[config.mk]
export PLATFORM = asap7
export DESIGN_NAME = meter_key_scheduler
export DESIGN_NICKNAME = d
export VERILOG_FILES = /design/src/rtl/meter_pkg.sv /design/src/rtl/meter_key_scheduler_debounce.sv /design/src/rtl/meter_key_scheduler.sv
export SDC_FILE = /design/constraint.sdc
export NUM_CORES = 1
export LEC_CHECK = 0
export ABC_CLOCK_PERIOD_IN_PS = 371
export BUFFER_PORTS_ARGS = -buffer_cell BUFx2_ASAP7_75t_R
export CAP_MARGIN = 15
export CORE_ASPECT_RATIO = 0.7
export CORE_UTILIZATION = 63
export CORNER = TC
export DETAILED_ROUTE_END_ITERATION = 16
export PLACE_DENSITY = 0.86
export SYNTH_ARGS = -nofsm -noshare
export SYNTH_HDL_FRONTEND = slang
export SYNTH_SLANG_ARGS = --single-unit
export TNS_END_PERCENT = 100
[constraint.sdc]
# times in ps, capacitances in fF
create_clock -name clk -period 371 [get_ports clk]
set_input_delay 37.1 -clock clk [delete_from_list [all_inputs] [get_ports clk]]
set_output_delay 37.1 -clock clk [all_outputs]
set_load 0.5 [all_outputs]
[src/rtl/meter_pkg.sv]
// Shared constants for the parking-meter key scheduler: key map, FSM encoding
// and the fixed grant priority.
package meter_pkg;

    localparam int NUM_KEYS = 6;

    localparam int KEY_ADD1 = 0;
    localparam int KEY_ADD2 = 1;
    localparam int KEY_ADD3 = 2;
    localparam int KEY_ADD4 = 3;
    localparam int KEY_RST1 = 4;
    localparam int KEY_RST2 = 5;

    // Keys that count as a paid command
    localparam logic [NUM_KEYS-1:0] ADD_MASK = 6'b001111;

    typedef logic [1:0] state_t;
    localparam state_t IDLE  = 2'd0;
    localparam state_t ISSUE = 2'd1;
    localparam state_t GAP   = 2'd2;

    // Highest priority first
    localparam int PRIO_ORDER [NUM_KEYS] = '{KEY_RST1, KEY_RST2, KEY_ADD4,
                                             KEY_ADD3, KEY_ADD2, KEY_ADD1};

    // Walk from lowest to highest priority so the last hit is the winner
    function automatic logic [NUM_KEYS-1:0] pick_grant(input logic [NUM_KEYS-1:0] req);
        logic [NUM_KEYS-1:0] g;
        g = '0;
        for (int i = NUM_KEYS - 1; i >= 0; i--) begin
            g = req[PRIO_ORDER[i]] ? (NUM_KEYS'(1) << PRIO_ORDER[i]) : g;
        end
        return g;
    endfunction

endpackage

[src/rtl/meter_key_scheduler_debounce.sv]
// Single-key conditioner: two-flop synchroniser followed by a mismatch-count
// debouncer that only accepts a level held for DB_CYCLES cycles.
module key_debounce #(
    parameter int DB_CYCLES = 3
) (
    input  logic clk,
    input  logic rst,
    input  logic btn_raw,
    output logic db
);

    localparam int CW = $clog2(DB_CYCLES + 1);
    localparam logic [CW-1:0] CNT_LAST = CW'(DB_CYCLES - 1);

    logic          sync1_r;
    logic          sync2_r;
    logic [CW-1:0] cnt_r;
    logic          db_r;

    // Synchroniser chain for the asynchronous button line
    always_ff @(posedge clk or negedge rst) begin
        if (!rst) begin
            sync1_r <= 1'b0;
            sync2_r <= 1'b0;
        end else begin
            sync1_r <= btn_raw;
            sync2_r <= sync1_r;
        end
    end

    // Debounce counter and accepted level
    always_ff @(posedge clk or negedge rst) begin
        if (!rst) begin
            cnt_r <= '0;
            db_r  <= 1'b0;
        end else if (sync2_r == db_r) begin
            cnt_r <= '0;
            db_r  <= db_r;
        end else if (cnt_r == CNT_LAST) begin
            cnt_r <= '0;
            db_r  <= sync2_r;
        end else begin
            cnt_r <= cnt_r + 1'b1;
            db_r  <= db_r;
        end
    end

    assign db = db_r;

endmodule

[src/rtl/meter_key_scheduler.sv]
// Front-panel key scheduler: debounced presses are latched as pending and
// issued one at a time as one-hot pulses with a fixed hold-off between them.
module meter_key_scheduler
    import meter_pkg::*;
#(
    parameter int DB_CYCLES  = 3,
    parameter int GAP_CYCLES = 4
) (
    input  logic                clk,
    input  logic                rst,
    input  logic                en,
    input  logic [NUM_KEYS-1:0] btn_raw,
    output logic [NUM_KEYS-1:0] cmd,
    output logic [NUM_KEYS-1:0] pend,
    output logic                busy,
    output logic                drop,
    output logic [7:0]          paid_cnt
);

    localparam int GW       = (GAP_CYCLES > 0) ? $clog2(GAP_CYCLES + 1) : 1;
    localparam int GAP_LOAD = (GAP_CYCLES > 0) ? GAP_CYCLES - 1 : 0;

    logic [NUM_KEYS-1:0] db_s;
    logic [NUM_KEYS-1:0] db_q_r;
    logic [NUM_KEYS-1:0] rise_s;
    logic [NUM_KEYS-1:0] pend_r;
    logic [NUM_KEYS-1:0] pend_next_s;
    logic [NUM_KEYS-1:0] grant_s;
    logic [NUM_KEYS-1:0] cmd_r;
    state_t              state_r;
    state_t              state_next_s;
    logic [GW-1:0]       gap_cnt_r;
    logic                busy_r;
    logic                drop_r;
    logic                drop_next_s;
    logic [7:0]          paid_r;
    logic                paid_inc_s;

    for (genvar k = 0; k < NUM_KEYS; k++) begin : g_key
        key_debounce #(
            .DB_CYCLES (DB_CYCLES)
        ) u_db (
            .clk     (clk),
            .rst     (rst),
            .btn_raw (btn_raw[k]),
            .db      (db_s[k])
        );
    end

    assign rise_s = db_s & ~db_q_r;

    // Arbitration, next state and pending bookkeeping
    always_comb begin
        grant_s      = '0;
        state_next_s = state_r;
        case (state_r)
            IDLE: begin
                if (en && (pend_r != '0)) begin
                    grant_s      = pick_grant(pend_r);
                    state_next_s = ISSUE;
                end else begin
                    grant_s      = '0;
                    state_next_s = IDLE;
                end
            end
            ISSUE:   state_next_s = (GAP_CYCLES == 0) ? IDLE : GAP;
            GAP:     state_next_s = (gap_cnt_r == '0) ? IDLE : GAP;
            default: state_next_s = IDLE;
        endcase
        // A fresh rise on the key being granted re-arms it rather than being lost
        pend_next_s = (pend_r & ~grant_s) | rise_s;
        drop_next_s = |(rise_s & pend_r & ~grant_s);
        paid_inc_s  = (|(grant_s & ADD_MASK)) && (paid_r != 8'd255);
    end

    // Edge history, pending flags and drop pulse
    always_ff @(posedge clk or negedge rst) begin
        if (!rst) begin
            db_q_r <= '0;
            pend_r <= '0;
            drop_r <= 1'b0;
        end else begin
            db_q_r <= db_s;
            pend_r <= pend_next_s;
            drop_r <= drop_next_s;
        end
    end

    // FSM, hold-off counter and registered command outputs
    always_ff @(posedge clk or negedge rst) begin
        if (!rst) begin
            state_r   <= IDLE;
            gap_cnt_r <= '0;
            cmd_r     <= '0;
            busy_r    <= 1'b0;
        end else begin
            state_r <= state_next_s;
            cmd_r   <= grant_s;
            busy_r  <= (state_next_s != IDLE);
            if (state_r == ISSUE) begin
                gap_cnt_r <= GW'(GAP_LOAD);
            end else if ((state_r == GAP) && (gap_cnt_r != '0)) begin
                gap_cnt_r <= gap_cnt_r - 1'b1;
            end else begin
                gap_cnt_r <= gap_cnt_r;
            end
        end
    end

    // Saturating count of paid commands
    always_ff @(posedge clk or negedge rst) begin
        if (!rst) begin
            paid_r <= 8'd0;
        end else if (paid_inc_s) begin
            paid_r <= paid_r + 8'd1;
        end else begin
            paid_r <= paid_r;
        end
    end

    assign cmd      = cmd_r;
    assign pend     = pend_r;
    assign busy     = busy_r;
    assign drop     = drop_r;
    assign paid_cnt = paid_r;

endmodule

Word level (Yosys, flattened, before mapping)
Index checks and enable logic that the tools add are counted.

Equality and inequality tests: 15. Add/sub/neg operators: 8. Bitwise gates (word level): 13. Mux-type cells: 25. Reductions and logical operators: 17.

Operator list (number): 2-bit two-way mux (14); 6-bit AND (4); 6-bit two-way mux (4); 2-bit == test (second input constant) (7); 2-bit by 1-bit adder with 2-bit output (second input constant) (6); 6-bit inverter (2); 2-bit AND reduction (6); 3-bit two-way mux (3); 8-bit by 1-bit adder with 8-bit output (second input constant) (1); 8-bit != test (second input constant) (1); 1-bit == test (6); 1-bit inverter (6); 6-bit OR (1); 2-bit case mux with 3 select lines (1); 6-bit nonzero test (1); 6-bit OR reduction (1); 4-bit two-way mux (1); 2-bit nonzero test (2); 4-bit OR reduction (1); 1-bit logical AND (3); 3-bit zero test (1); 3-bit nonzero test (1); 3-bit by 1-bit subtractor with 3-bit output (second input constant) (1); 2-bit by 1-bit == test with 1-bit output (second input constant) (1); other kinds (2) (3).

Logic and storage cells: 110. Input port bits: 9. Register bits after elaboration: 63.

Longest topological paths before layout
Gate-level depths: netlist (run 1).

Word-level depth: 11. Depth in mapped cells: 5. Gate-level depth less buffers: 4.

Modules after synthesis
From an unflattened synthesis (run 1), not the netlist that was laid out.

Cells, all modules: 234. Area, all modules: 38.710 um^2.

Modules (own cells, without submodules): meter_key_scheduler (area an instance 22.089 um^2, seq. area each 12.510 um^2, cells an instance 138, instances 1); key_debounce (area an instance 2.770 um^2, seq. area each 1.895 um^2, cells an instance 16, instances 6).

Least setup slack after synthesis (run 1)
No wires, ideal clock.

Path type: register to register. Start: register pend_r[5], in the netlist pend[5]. End: register paid_r[4], in the netlist paid_cnt[4]. Cell stages (with the launch flop): 5. Path buffers: 0. Data required time: 342.4 ps. Period minus slack after synthesis: 253.5 ps. Data arrival time: 224.9 ps. Path slack: 117.5 ps. Cell sequence: DFFASRHQNx1 -> AND5x2 -> AOI211x1 -> AND4x1 -> XNOR2x1.

Cells in the longest elaborated chain, start to end: 6. Elaborated cells between the ends (all ways): 8. Classes of those cells: 4 x mux; 4 x reduce/logical.

Ends and longest elaborated chain: start: declaration (line meter_key_scheduler.sv:26) `logic [NUM_KEYS-1:0] pend_r;`; start signal: assignment (line meter_key_scheduler.sv:84) `pend_r <= pend_next_s;`; 6-bit nonzero test / 6-bit two-way mux (equally long branches) (line meter_key_scheduler.sv:58, meter_pkg.sv:31); 1-bit logical AND / 6-bit two-way mux (equally long branches) (line meter_key_scheduler.sv:58, meter_pkg.sv:31); 6-bit two-way mux * (line meter_key_scheduler.sv:58) `if (en && (pend_r != '0)) begin`; 6-bit two-way mux * (line meter_key_scheduler.sv:56) `case (state_r)`; 4-bit OR reduction * (line meter_key_scheduler.sv:73) `paid_inc_s = (|(grant_s & ADD_MASK)) && (paid_r != 8'd255);`; 1-bit logical AND * (line meter_key_scheduler.sv:73); end signal: assignment (line meter_key_scheduler.sv:115) `paid_r <= paid_r + 8'd1;`; end signal: assignment (line meter_key_scheduler.sv:117) `paid_r <= paid_r;`; end: declaration (line meter_key_scheduler.sv:36) `logic [7:0] paid_r;`.

Mark *: on every way between the ends. The rest lies on a longest branch, timed or not. A chain may end at the register's enable or synchronous reset.

Worst setup path in the final report (run 1)
Start: register pend_r[3], in the netlist pend[3]. End: register paid_r[4], in the netlist paid_cnt[4].

Cells in the longest elaborated chain, start to end: 7. Elaborated cells between the ends (all ways): 9. Classes of those cells: 5 x mux; 4 x reduce/logical.

Ends and longest elaborated chain: 4-bit two-way mux (line meter_pkg.sv:31) `g = req[PRIO_ORDER[i]] ? (NUM_KEYS'(1) << PRIO_ORDER[i]) : g;`; 6-bit two-way mux (2 in series) (line meter_pkg.sv:31); 6-bit two-way mux * (line meter_key_scheduler.sv:58); 6-bit two-way mux * (line meter_key_scheduler.sv:56); 4-bit OR reduction * (line meter_key_scheduler.sv:73); 1-bit logical AND * (line meter_key_scheduler.sv:73).

Marked as above.

==> results of run 1 <==
-- sequential cells by signal, summed over array words and instances, names as in the netlist --
signal / flops
busy: 1
g_key.u_db.cnt_r: 12
gap_cnt_r: 3
g_key.u_db.sync1_r: 6
state_r: 2
db_q_r: 6
drop: 1
pend: 6
g_key.u_db.db: 6
g_key.u_db.sync2_r: 6
paid_cnt: 8
cmd: 6
-- tightest hold or removal path: stages --
cell and delay, ps:
BUFx2 13, BUFx2 18, BUFx2 41
-- report_power, final --
group | internal [mW] | total, mW | switching, mW
Sequential | 0.253 | 0.310 | 0.0571
Clock | 0.0606 | 0.129 | 0.0681
Combinational | 0.0960 | 0.181 | 0.0846
Total | 0.409 | 0.619 | 0.210
-- cell usage after synthesis --
| library cell | count |
|---|---|
| AND2x2 | 3 |
| AND5x2 | 1 |
| XNOR2x1 | 5 |
| INVx1 | 56 |
| AND3x1 | 24 |
| OA21x2 | 7 |
| OR3x1 | 5 |
| OAI21x1 | 3 |
| AOI21x1 | 5 |
| OA33x2 | 1 |
| AO22x1 | 1 |
| AND3x2 | 2 |
| AND4x1 | 3 |
| OA222x2 | 1 |
| NAND2x1 | 4 |
| AND5x1 | 2 |
| BUFx6f | 2 |
| OR2x2 | 1 |
| NAND3x1 | 2 |
| DFFASRHQNx1 | 63 |
| AOI211x1 | 2 |
| XOR2x2 | 6 |
| OR5x1 | 1 |
| OR4x1 | 2 |
| TIEHIx1 | 1 |
| NOR2x1 | 9 |
| OAI22x1 | 2 |
| AO211x2 | 1 |
| MAJx2 | 1 |
| AO221x1 | 1 |
| AO21x1 | 6 |
-- layer usage --
layer	wire length [µm]	GRT usage, %
M3	278	15.7
M6	0	0
M4	68	4.36
M7	0	0
M2	207	17.4
M5	16	2.83
-- final cells by class --
class                      count  area [µm²]
fill                         253        10.4
sequential                    63        23.9
timing repair buffer          51        3.73
clock buffer                  14        1.36
inverter                      56        2.45
tap                           46        1.34
tie                           63        2.76
clock inverter                 2       0.146
multi-input combinational    101        11.3
-- per-stage QoR --
stage / cells / setup slack, ps
finish: 396 / 88.1
global route: 396 / 79.2
CTS: 390 / 90.4
detailed placement: 360 / 89.8
global placement: 360 / 92.7
floorplan: 285 / 117
-- kinds of logic after synthesis --
kind of cell             count (synthesis)  synth area share, %
flip-flops                              63                 62.9
AND/OR/NAND/NOR                         59                 15.0
buffers and inverters                   58                 7.22
AO/OA/AOI/OAI                           30                 9.60
XOR/XNOR                                11                 4.84
adder cells (fa/ha/maj)                  1                0.345
other                                    1                0.115
-- how the worst min path moves through the flow --
stage / from / to / slack, ps / cells past startpoint
floorplan: rst / busy / 16 / 0
global placement: btn_raw[3] / g_key[3].u_db.sync1_r / 43 / 1
detailed placement: btn_raw[2] / g_key[2].u_db.sync1_r / 43 / 1
CTS: btn_raw[2] / g_key[2].u_db.sync1_r / 2 / 3
global route: rst / g_key[4].u_db.cnt_r[0] / 6 / 3
finish: rst / g_key[4].u_db.cnt_r[0] / 10 / 3
==> impl_metrics.ini, run 1 <==
[run_status]
outcome = finished, final reports clean

[routing]
drt_first_iter_violations = 63
drt.antenna.violating_nets = 0
drtPass1Iterations = 4
average_vias_per_placed_instance = 5.87
vias = 2324
finalWirelength_um = 570
routed_wire_length_per_instance_um = 1.44
remaining_drc_errors = 0

[setup_path]
reg2reg_slack_ps = 88
worst_r2r_path_depth = 4
path_max_fanout = 8
worst_setup_path_startpoint = pend[3]
regToRegEndpoint = paid_cnt[4]
capturing_instance_or_port_of_the_critical_path = paid_cnt[4]
worst_flop_to_flop_path_startpoint = pend[3]
critical_path_buf_inv_count = 0
worst_path_dominant_cell_family = simple AND/OR/NAND/NOR gates
cp-start-kind = flip-flop
worst_endpoint_data_arrival_time_ps = 326
worst-setup-path-type = reg -> reg
worst-path-stages = 4
required_ps = 414
end_kind = flip-flop
critical-path-slowest-cell = DFFASRHQNx1
cpPeakStageDelay_ps = 92
path_cells = AND5x2, AOI211x1, AND4x1, XNOR2x1

[global_routing]
globalRouteTotalUtil_pct = 8.13
wire_length_of_the_first_global_routing_pass_um = 951
global_route.overflow_total = 0
grt_max_degree = 47
via_count_of_the_first_global_routing_pass = 2135

[clock_tree]
tritoncts_num_sinks = 63
clkLatencyLatePin_ps = 63
cts_hold_repair.buffers = 14
cts_repair_resize_count = 0
tritoncts.num_buffers = 9
postCtsSetupRepairBufs = 0
cts-root-buf = BUFx2
htree_levels = 3
tritoncts = done
clk_path_buf_depth = 2
worst_setup_hold_path_clk_slew_ps = 30

[synth]
netlist_instances = 223
synth.cell_area_um2 = 38.0
synthesis.area_per_instance_um2 = 0.170
synth_seq_area_share_pct = 62.9
ys_ff_latch = 63
yosysWarningCount = 1
post-synth-top-area-fraction_pct = 62.9
synth.top_cells.by_area = DFFASRHQNx1, INVx1, AND3x1
synth_largest_area_cell = DFFASRHQNx1
count_of_unique_library_cells_instantiated_by_yosys = 31

[sta]
slew-limit-headroom_pct = 54.8
totalNegativeSetupSlack_ps = 0
final_hold_viol_count = 0
finalCriticalPeriod_ps = 283
hold-worst-slack_ps = 10.2
timing_worst_slew_pin_value_ps = 145
fin_worst_skew_ps = 6.09
achievable-frequency_mhz = 3530
report.final.slew_viol_count = 0
setup_viol = 0
min_period_over_period_pct = 76.3
unrepaired_setup_endpoints_after_global_routing = no

[place]
io_buffer_count = 30
placed_cell_area_um2 = 44.0
detailed_place_hpwl_um = 412
finalWeightedCongestion = 0.516

[floorplan]
dieArea_um2 = 95.8
boundaryPins = 31
dieHeight_um = 8.50
overall_die_width_um = 11.3
num_rows = 23
initial_core_util_pct = 66.2
core_area_um2 = 57.3

[cells_and_area]
share_of_post_route_cells_with_drive_strength_above_1_pct = 26.0
post-route-cell-area_um2 = 47.0
antennaDiodeCount = 0
layout.cells.most_common_list = DFFASRHQNx1, TIEHIx1, BUFx2
fin_util_pct = 81.9
nNetsFinal = 354
area_grow_syn2layout_pct = 23.7

[power]
p_leak_nw = 29.8
ir_drop_mv = 5.74
power.density_mw_per_mm2 = 13200
design_power_total_mw = 0.619

[run]
max_cap_viol_count = 0

[min_path]
hp-class = in -> async
Power figures use the tool's default switching activity.
==> run 2, diff against run 1 <==
--- a/config.mk
+++ b/config.mk
@@ -5,14 +5,14 @@
 export SDC_FILE = /design/constraint.sdc
 export NUM_CORES = 1
 export LEC_CHECK = 0
-export ABC_CLOCK_PERIOD_IN_PS = 371
+export ABC_CLOCK_PERIOD_IN_PS = 295
 export BUFFER_PORTS_ARGS = -buffer_cell BUFx2_ASAP7_75t_R
 export CAP_MARGIN = 15
 export CORE_ASPECT_RATIO = 0.7
-export CORE_UTILIZATION = 63
+export CORE_UTILIZATION = 58
 export CORNER = TC
 export DETAILED_ROUTE_END_ITERATION = 16
-export PLACE_DENSITY = 0.86
+export PLACE_DENSITY = 0.8
 export SYNTH_ARGS = -nofsm -noshare
 export SYNTH_HDL_FRONTEND = slang
 export SYNTH_SLANG_ARGS = --single-unit
==> constraint.sdc (replaced) <==
# times in ps, capacitances in fF
create_clock -name clk -period 295 [get_ports clk]
set_input_delay 29.5 -clock clk [delete_from_list [all_inputs] [get_ports clk]]
set_output_delay 29.5 -clock clk [all_outputs]
set_load 0.5 [all_outputs]
==> run 2 against run 1 <==
Effect of this change: routed wire length grew 0.88%; critical path depth did not move; sequential power up 23%; final cell count grew 2.3%; count of clock-buffer cells in the layout fell by 2; clock skew fell by 0.095 ps; via count up 0.39%; critical endpoint unchanged.
==> impl_metrics.ini, run 2 (same netlist as run 1, synthesis figures left out) <==
[min_path]
hp-class = in -> reg
hold_path_startpoint = en

[setup_path]
cp-start-kind = flip-flop
path_cells = AND5x2, AOI211x1, AND4x1, XNOR2x1
critical-path-slowest-cell = DFFASRHQNx1
cpPeakStageDelay_ps = 83
worst_flop_to_flop_path_startpoint = pend[4]
worst-setup-path-type = reg -> reg
reg2reg_slack_ps = 26
required_ps = 336
worst_setup_path_startpoint = pend[4]
worst_endpoint_data_arrival_time_ps = 310
path_max_fanout = 8
end_kind = flip-flop

[clock_tree]
clk_path_buf_depth = 2
cts-root-buf = BUFx2
worst_setup_hold_path_clk_slew_ps = 32
tritoncts.num_buffers = 9
postCtsSetupRepairBufs = 0
clkLatencyLatePin_ps = 62
cts_repair_resize_count = 0
htree_levels = 3
tritoncts_num_sinks = 63
tritoncts = done

[sta]
totalNegativeSetupSlack_ps = 0
min_period_over_period_pct = 91.2
layout_setup_ws_ps = 26.1
setup_viol = 0
finalCriticalPeriod_ps = 269
slew-limit-headroom_pct = 60.4
report.final.slew_viol_count = 0
unrepaired_setup_endpoints_after_global_routing = no
final_hold_viol_count = 0
achievable-frequency_mhz = 3720
fin_worst_skew_ps = 6.00
timing_worst_slew_pin_value_ps = 127

[run_status]
outcome = finished, final reports clean

[floorplan]
dieArea_um2 = 102
overall_die_width_um = 11.7
boundaryPins = 31
num_rows = 24
dieHeight_um = 8.77
core_area_um2 = 62.3
initial_core_util_pct = 61.0

[routing]
remaining_drc_errors = 0
finalWirelength_um = 575
drt_first_iter_violations = 38
vias = 2333
routed_wire_length_per_instance_um = 1.42
drt.antenna.violating_nets = 0
drtPass1Iterations = 3
average_vias_per_placed_instance = 5.76

[power]
power.density_mw_per_mm2 = 16600
p_leak_nw = 30.9
ir_drop_mv = 5.56

[global_routing]
wire_length_of_the_first_global_routing_pass_um = 931
via_count_of_the_first_global_routing_pass = 2176
globalRouteTotalUtil_pct = 7.24
global_route.overflow_total = 0
grt_max_degree = 35

[run]
max_cap_viol_count = 0

[place]
io_buffer_count = 30
detailed_place_hpwl_um = 428
preCtsSetupSlack_ps = 31.4
finalWeightedCongestion = 0.538

[cells_and_area]
layout.filler_cells = 302
fin_util_pct = 76.6
antennaDiodeCount = 0
largest_register_ffs = 12
area_grow_syn2layout_pct = 25.6
layout.cells.most_common_list = DFFASRHQNx1, TIEHIx1, BUFx2
nNetsFinal = 361
share_of_post_route_cells_with_drive_strength_above_1_pct = 27.5
regMostFlops = g_key.u_db.cnt_r
run 2: path summary, 6_finish.rpt:
kind / cells after the start / end
hold reg to reg: 1 / g_key[5].u_db.sync2_r
hold / removal: 3 / pend[4]
min in group asynchronous: 3 / g_key[4].u_db.cnt_r[0]
setup / recovery: 4 / paid_cnt[4]
setup reg to reg: 4 / paid_cnt[4]
max in group asynchronous: 4 / paid_cnt[2]
run 2: layout make-up:
| cell class | instances | area, µm² | area share, % |
|---|---|---|---|
| tap | 48 | 1.40 | 2.93 |
| clock buffer | 12 | 1.21 | 2.54 |
| inverter | 56 | 2.45 | 5.13 |
| sequential | 63 | 23.9 | 50.0 |
| clock inverter | 4 | 0.321 | 0.672 |
| multi-input combinational | 101 | 11.3 | 23.7 |
| tie | 63 | 2.76 | 5.77 |
| timing repair buffer | 58 | 4.39 | 9.20 |
run 2: worst max-delay path: cells and delay by family, from the launching register on:
family | cells | cell delay [ps]
xor gates and xnor gates | 1 | 23
AOI/OAI and AO/OA | 1 | 44
DFF | 1 | 83
and+or+nand+nor | 2 | 96
run 2: stage by stage:
step / power (mW) / cell area (µm²) / instances / hold slack, ps
final: 0.792 / 47.7 / 405 / 9.61
after global routing: 0.817 / 47.7 / 405 / 6.11
after CTS: 0.794 / 47.7 / 405 / 8.71
after detailed placement: 0.631 / 44.7 / 368 / 35.0
after global placement: 0.623 / 44.7 / 368 / 34.8
after floorplan: 0.583 / 40.7 / 285 / 8.34
run 2: power by group:
part	leakage [nW]	total (mW)	internal, mW	switching, mW
Clock	1.76	0.164	0.0730	0.0912
Sequential	11.3	0.380	0.318	0.0619
Combinational	17.9	0.248	0.129	0.119
Total	30.9	0.792	0.520	0.272
run 2: metal layers:
| metal | track usage, % | up-vias | routed length [µm] |
|---|---|---|---|
| M7 | 0 | - | 0 |
| M6 | 0 | 0 | 0 |
| M5 | 2.65 | 0 | 15 |
| M4 | 3.06 | 19 | 66 |
| M3 | 14.4 | 131 | 288 |
| M2 | 15.5 | 1282 | 204 |
| M1 | - | 901 | - |
run 2: timing repair:
action / CTS / global route
hold endpoints to repair: 35 / 0
endpoints found under the setup margin: 0 / 0
hold buffers: 21 / 0
==> run 3, diff against run 2 <==
--- a/config.mk
+++ b/config.mk
@@ -13,6 +13,7 @@
 export CORNER = TC
 export DETAILED_ROUTE_END_ITERATION = 16
 export PLACE_DENSITY = 0.8
+export SETUP_SLACK_MARGIN = 40.0
 export SYNTH_ARGS = -nofsm -noshare
 export SYNTH_HDL_FRONTEND = slang
 export SYNTH_SLANG_ARGS = --single-unit
==> run 3 against run 2 <==
Effect of this change: register-to-register slack gained 17 ps; clock skew grew 0.44 ps; first-iteration DRC count shrank 16%; fmax grew 6.9%; sequential share of layout area shrank 0.69 points; critical endpoint is now paid_cnt[1]; largest power group unchanged.
==> impl_metrics.ini, run 3 (same netlist as run 1, synthesis figures left out) <==
[run_status]
outcome = finished, final reports clean

[global_routing]
via_count_of_the_first_global_routing_pass = 2194
globalRouteTotalUtil_pct = 7.29
grt_max_degree = 35
wire_length_of_the_first_global_routing_pass_um = 935
global_route.overflow_total = 0

[setup_path]
end_kind = flip-flop
cpPeakStageDelay_ps = 79
path_max_fanout = 5
worst_endpoint_data_arrival_time_ps = 294
worst_path_dominant_cell_family = simple AND/OR/NAND/NOR gates
cp-start-kind = flip-flop
critical-path-slowest-cell = DFFASRHQNx1
path_cells = OR5x1, OR4x1, AND3x2, XNOR2x1
worst-setup-path-type = reg -> reg
critical_path_buf_inv_count = 0
required_ps = 337

[cells_and_area]
nNetsFinal = 368
layout.filler_cells = 295
area_grow_syn2layout_pct = 27.4
layout.cells.most_common_list = DFFASRHQNx1, TIEHIx1, BUFx2
regMostFlops = g_key.u_db.cnt_r
stdcell_count = 412
largest_register_ffs = 12
share_of_post_route_cells_with_drive_strength_above_1_pct = 28.8
fin_util_pct = 77.7
post-route-cell-area_um2 = 48.4
antennaDiodeCount = 0

[routing]
drtPass1Iterations = 3
routed_wire_length_per_instance_um = 1.42
vias = 2357
remaining_drc_errors = 0
drt.antenna.violating_nets = 0
finalWirelength_um = 584
drt_first_iter_violations = 32
average_vias_per_placed_instance = 5.72

[clock_tree]
cts_repair_resize_count = 0
cts-root-buf = BUFx2
htree_levels = 3
tritoncts = done
worst_setup_hold_path_clk_slew_ps = 32
tritoncts_num_sinks = 63
clk_path_buf_depth = 2
clkLatencyLatePin_ps = 63
tritoncts.num_buffers = 9

[place]
detailed_place_hpwl_um = 428
finalWeightedCongestion = 0.538
preCtsSetupSlack_ps = 31.4
placed_cell_area_um2 = 44.7
dp.cells = 368
io_buffer_count = 30

[power]
power.density_mw_per_mm2 = 16600
design_power_total_mw = 0.803
p_leak_nw = 32.2
ir_drop_mv = 5.44

[floorplan]
initial_core_util_pct = 61.0
dieArea_um2 = 102
overall_die_width_um = 11.7
boundaryPins = 31
core_area_um2 = 62.3
dieHeight_um = 8.77
num_rows = 24

[sta]
report.final.slew_viol_count = 0
layout_setup_ws_ps = 43.3
fin_worst_skew_ps = 6.44
setup_viol = 0
hold-worst-slack_ps = 8.89
achievable-frequency_mhz = 3970
timing_worst_slew_pin_value_ps = 126
final_hold_viol_count = 0
finalCriticalPeriod_ps = 252
min_period_over_period_pct = 85.3
slew-limit-headroom_pct = 60.6
totalNegativeSetupSlack_ps = 0
unrepaired_setup_endpoints_after_global_routing = yes

[run]
max_cap_viol_count = 0

[min_path]
hp-class = in -> async
[run 3: cell count changes in the layout (fill, tap and decap cells not counted), sizes merged]
cell,before,now
BUF,70,77
[run 3: layout make-up]
class | count | area (µm²) | area share [%]
Tie cell | 63 | 2.76 | 5.69
Sequential cell | 63 | 23.9 | 49.4
Clock buffer | 12 | 1.21 | 2.50
Inverter | 56 | 2.45 | 5.06
Multi-Input combinational cell | 101 | 11.3 | 23.4
Timing Repair Buffer | 65 | 5.06 | 10.5
Tap cell | 48 | 1.40 | 2.89
Clock inverter | 4 | 0.321 | 0.663
[run 3: worst min-delay path, stage by stage]
cell	delay [ps]
BUFx2	13
BUFx2	15
BUFx2	54
[run 3: timing repair]
item	4_1_cts	5_1_grt
pin swaps	0	4
endpoints found under the hold margin	35	0
setup endpoints to repair	7	7
hold buffers	21	0
setup buffers	3	4
[run 3: report_power, final]
group,switching (mW),leakage [nW],total (mW),internal [mW]
sequential,0.0589,11.3,0.377,0.318
combinational,0.124,19.2,0.262,0.138
clock,0.0909,1.76,0.164,0.0730
total,0.274,32.2,0.803,0.528
[run 3: final timing paths]
path,cells after the start,to,slack [ps],from
worst max-delay path,4,paid_cnt[1],43,paid_cnt[0]
min in group clk,3,pend[4],12,en
worst min-delay path,3,g_key[4].u_db.cnt_r[0],9,rst
max in group asynchronous,4,paid_cnt[2],191,rst
worst max register to register,4,paid_cnt[1],43,paid_cnt[0]
worst min register to register,1,g_key[5].u_db.sync2_r,44,g_key[5].u_db.sync1_r
[run 3: routing by layer]
metal / vias to the layer above / routed length (µm) / track usage [%]
M2: 1295 / 215 / 15.5
M6: 0 / 0 / 0
M4: 18 / 57 / 3.14
M5: 0 / 15 / 2.65
M7: - / 0 / 0
M1: 916 / - / -
M3: 128 / 294 / 14.6
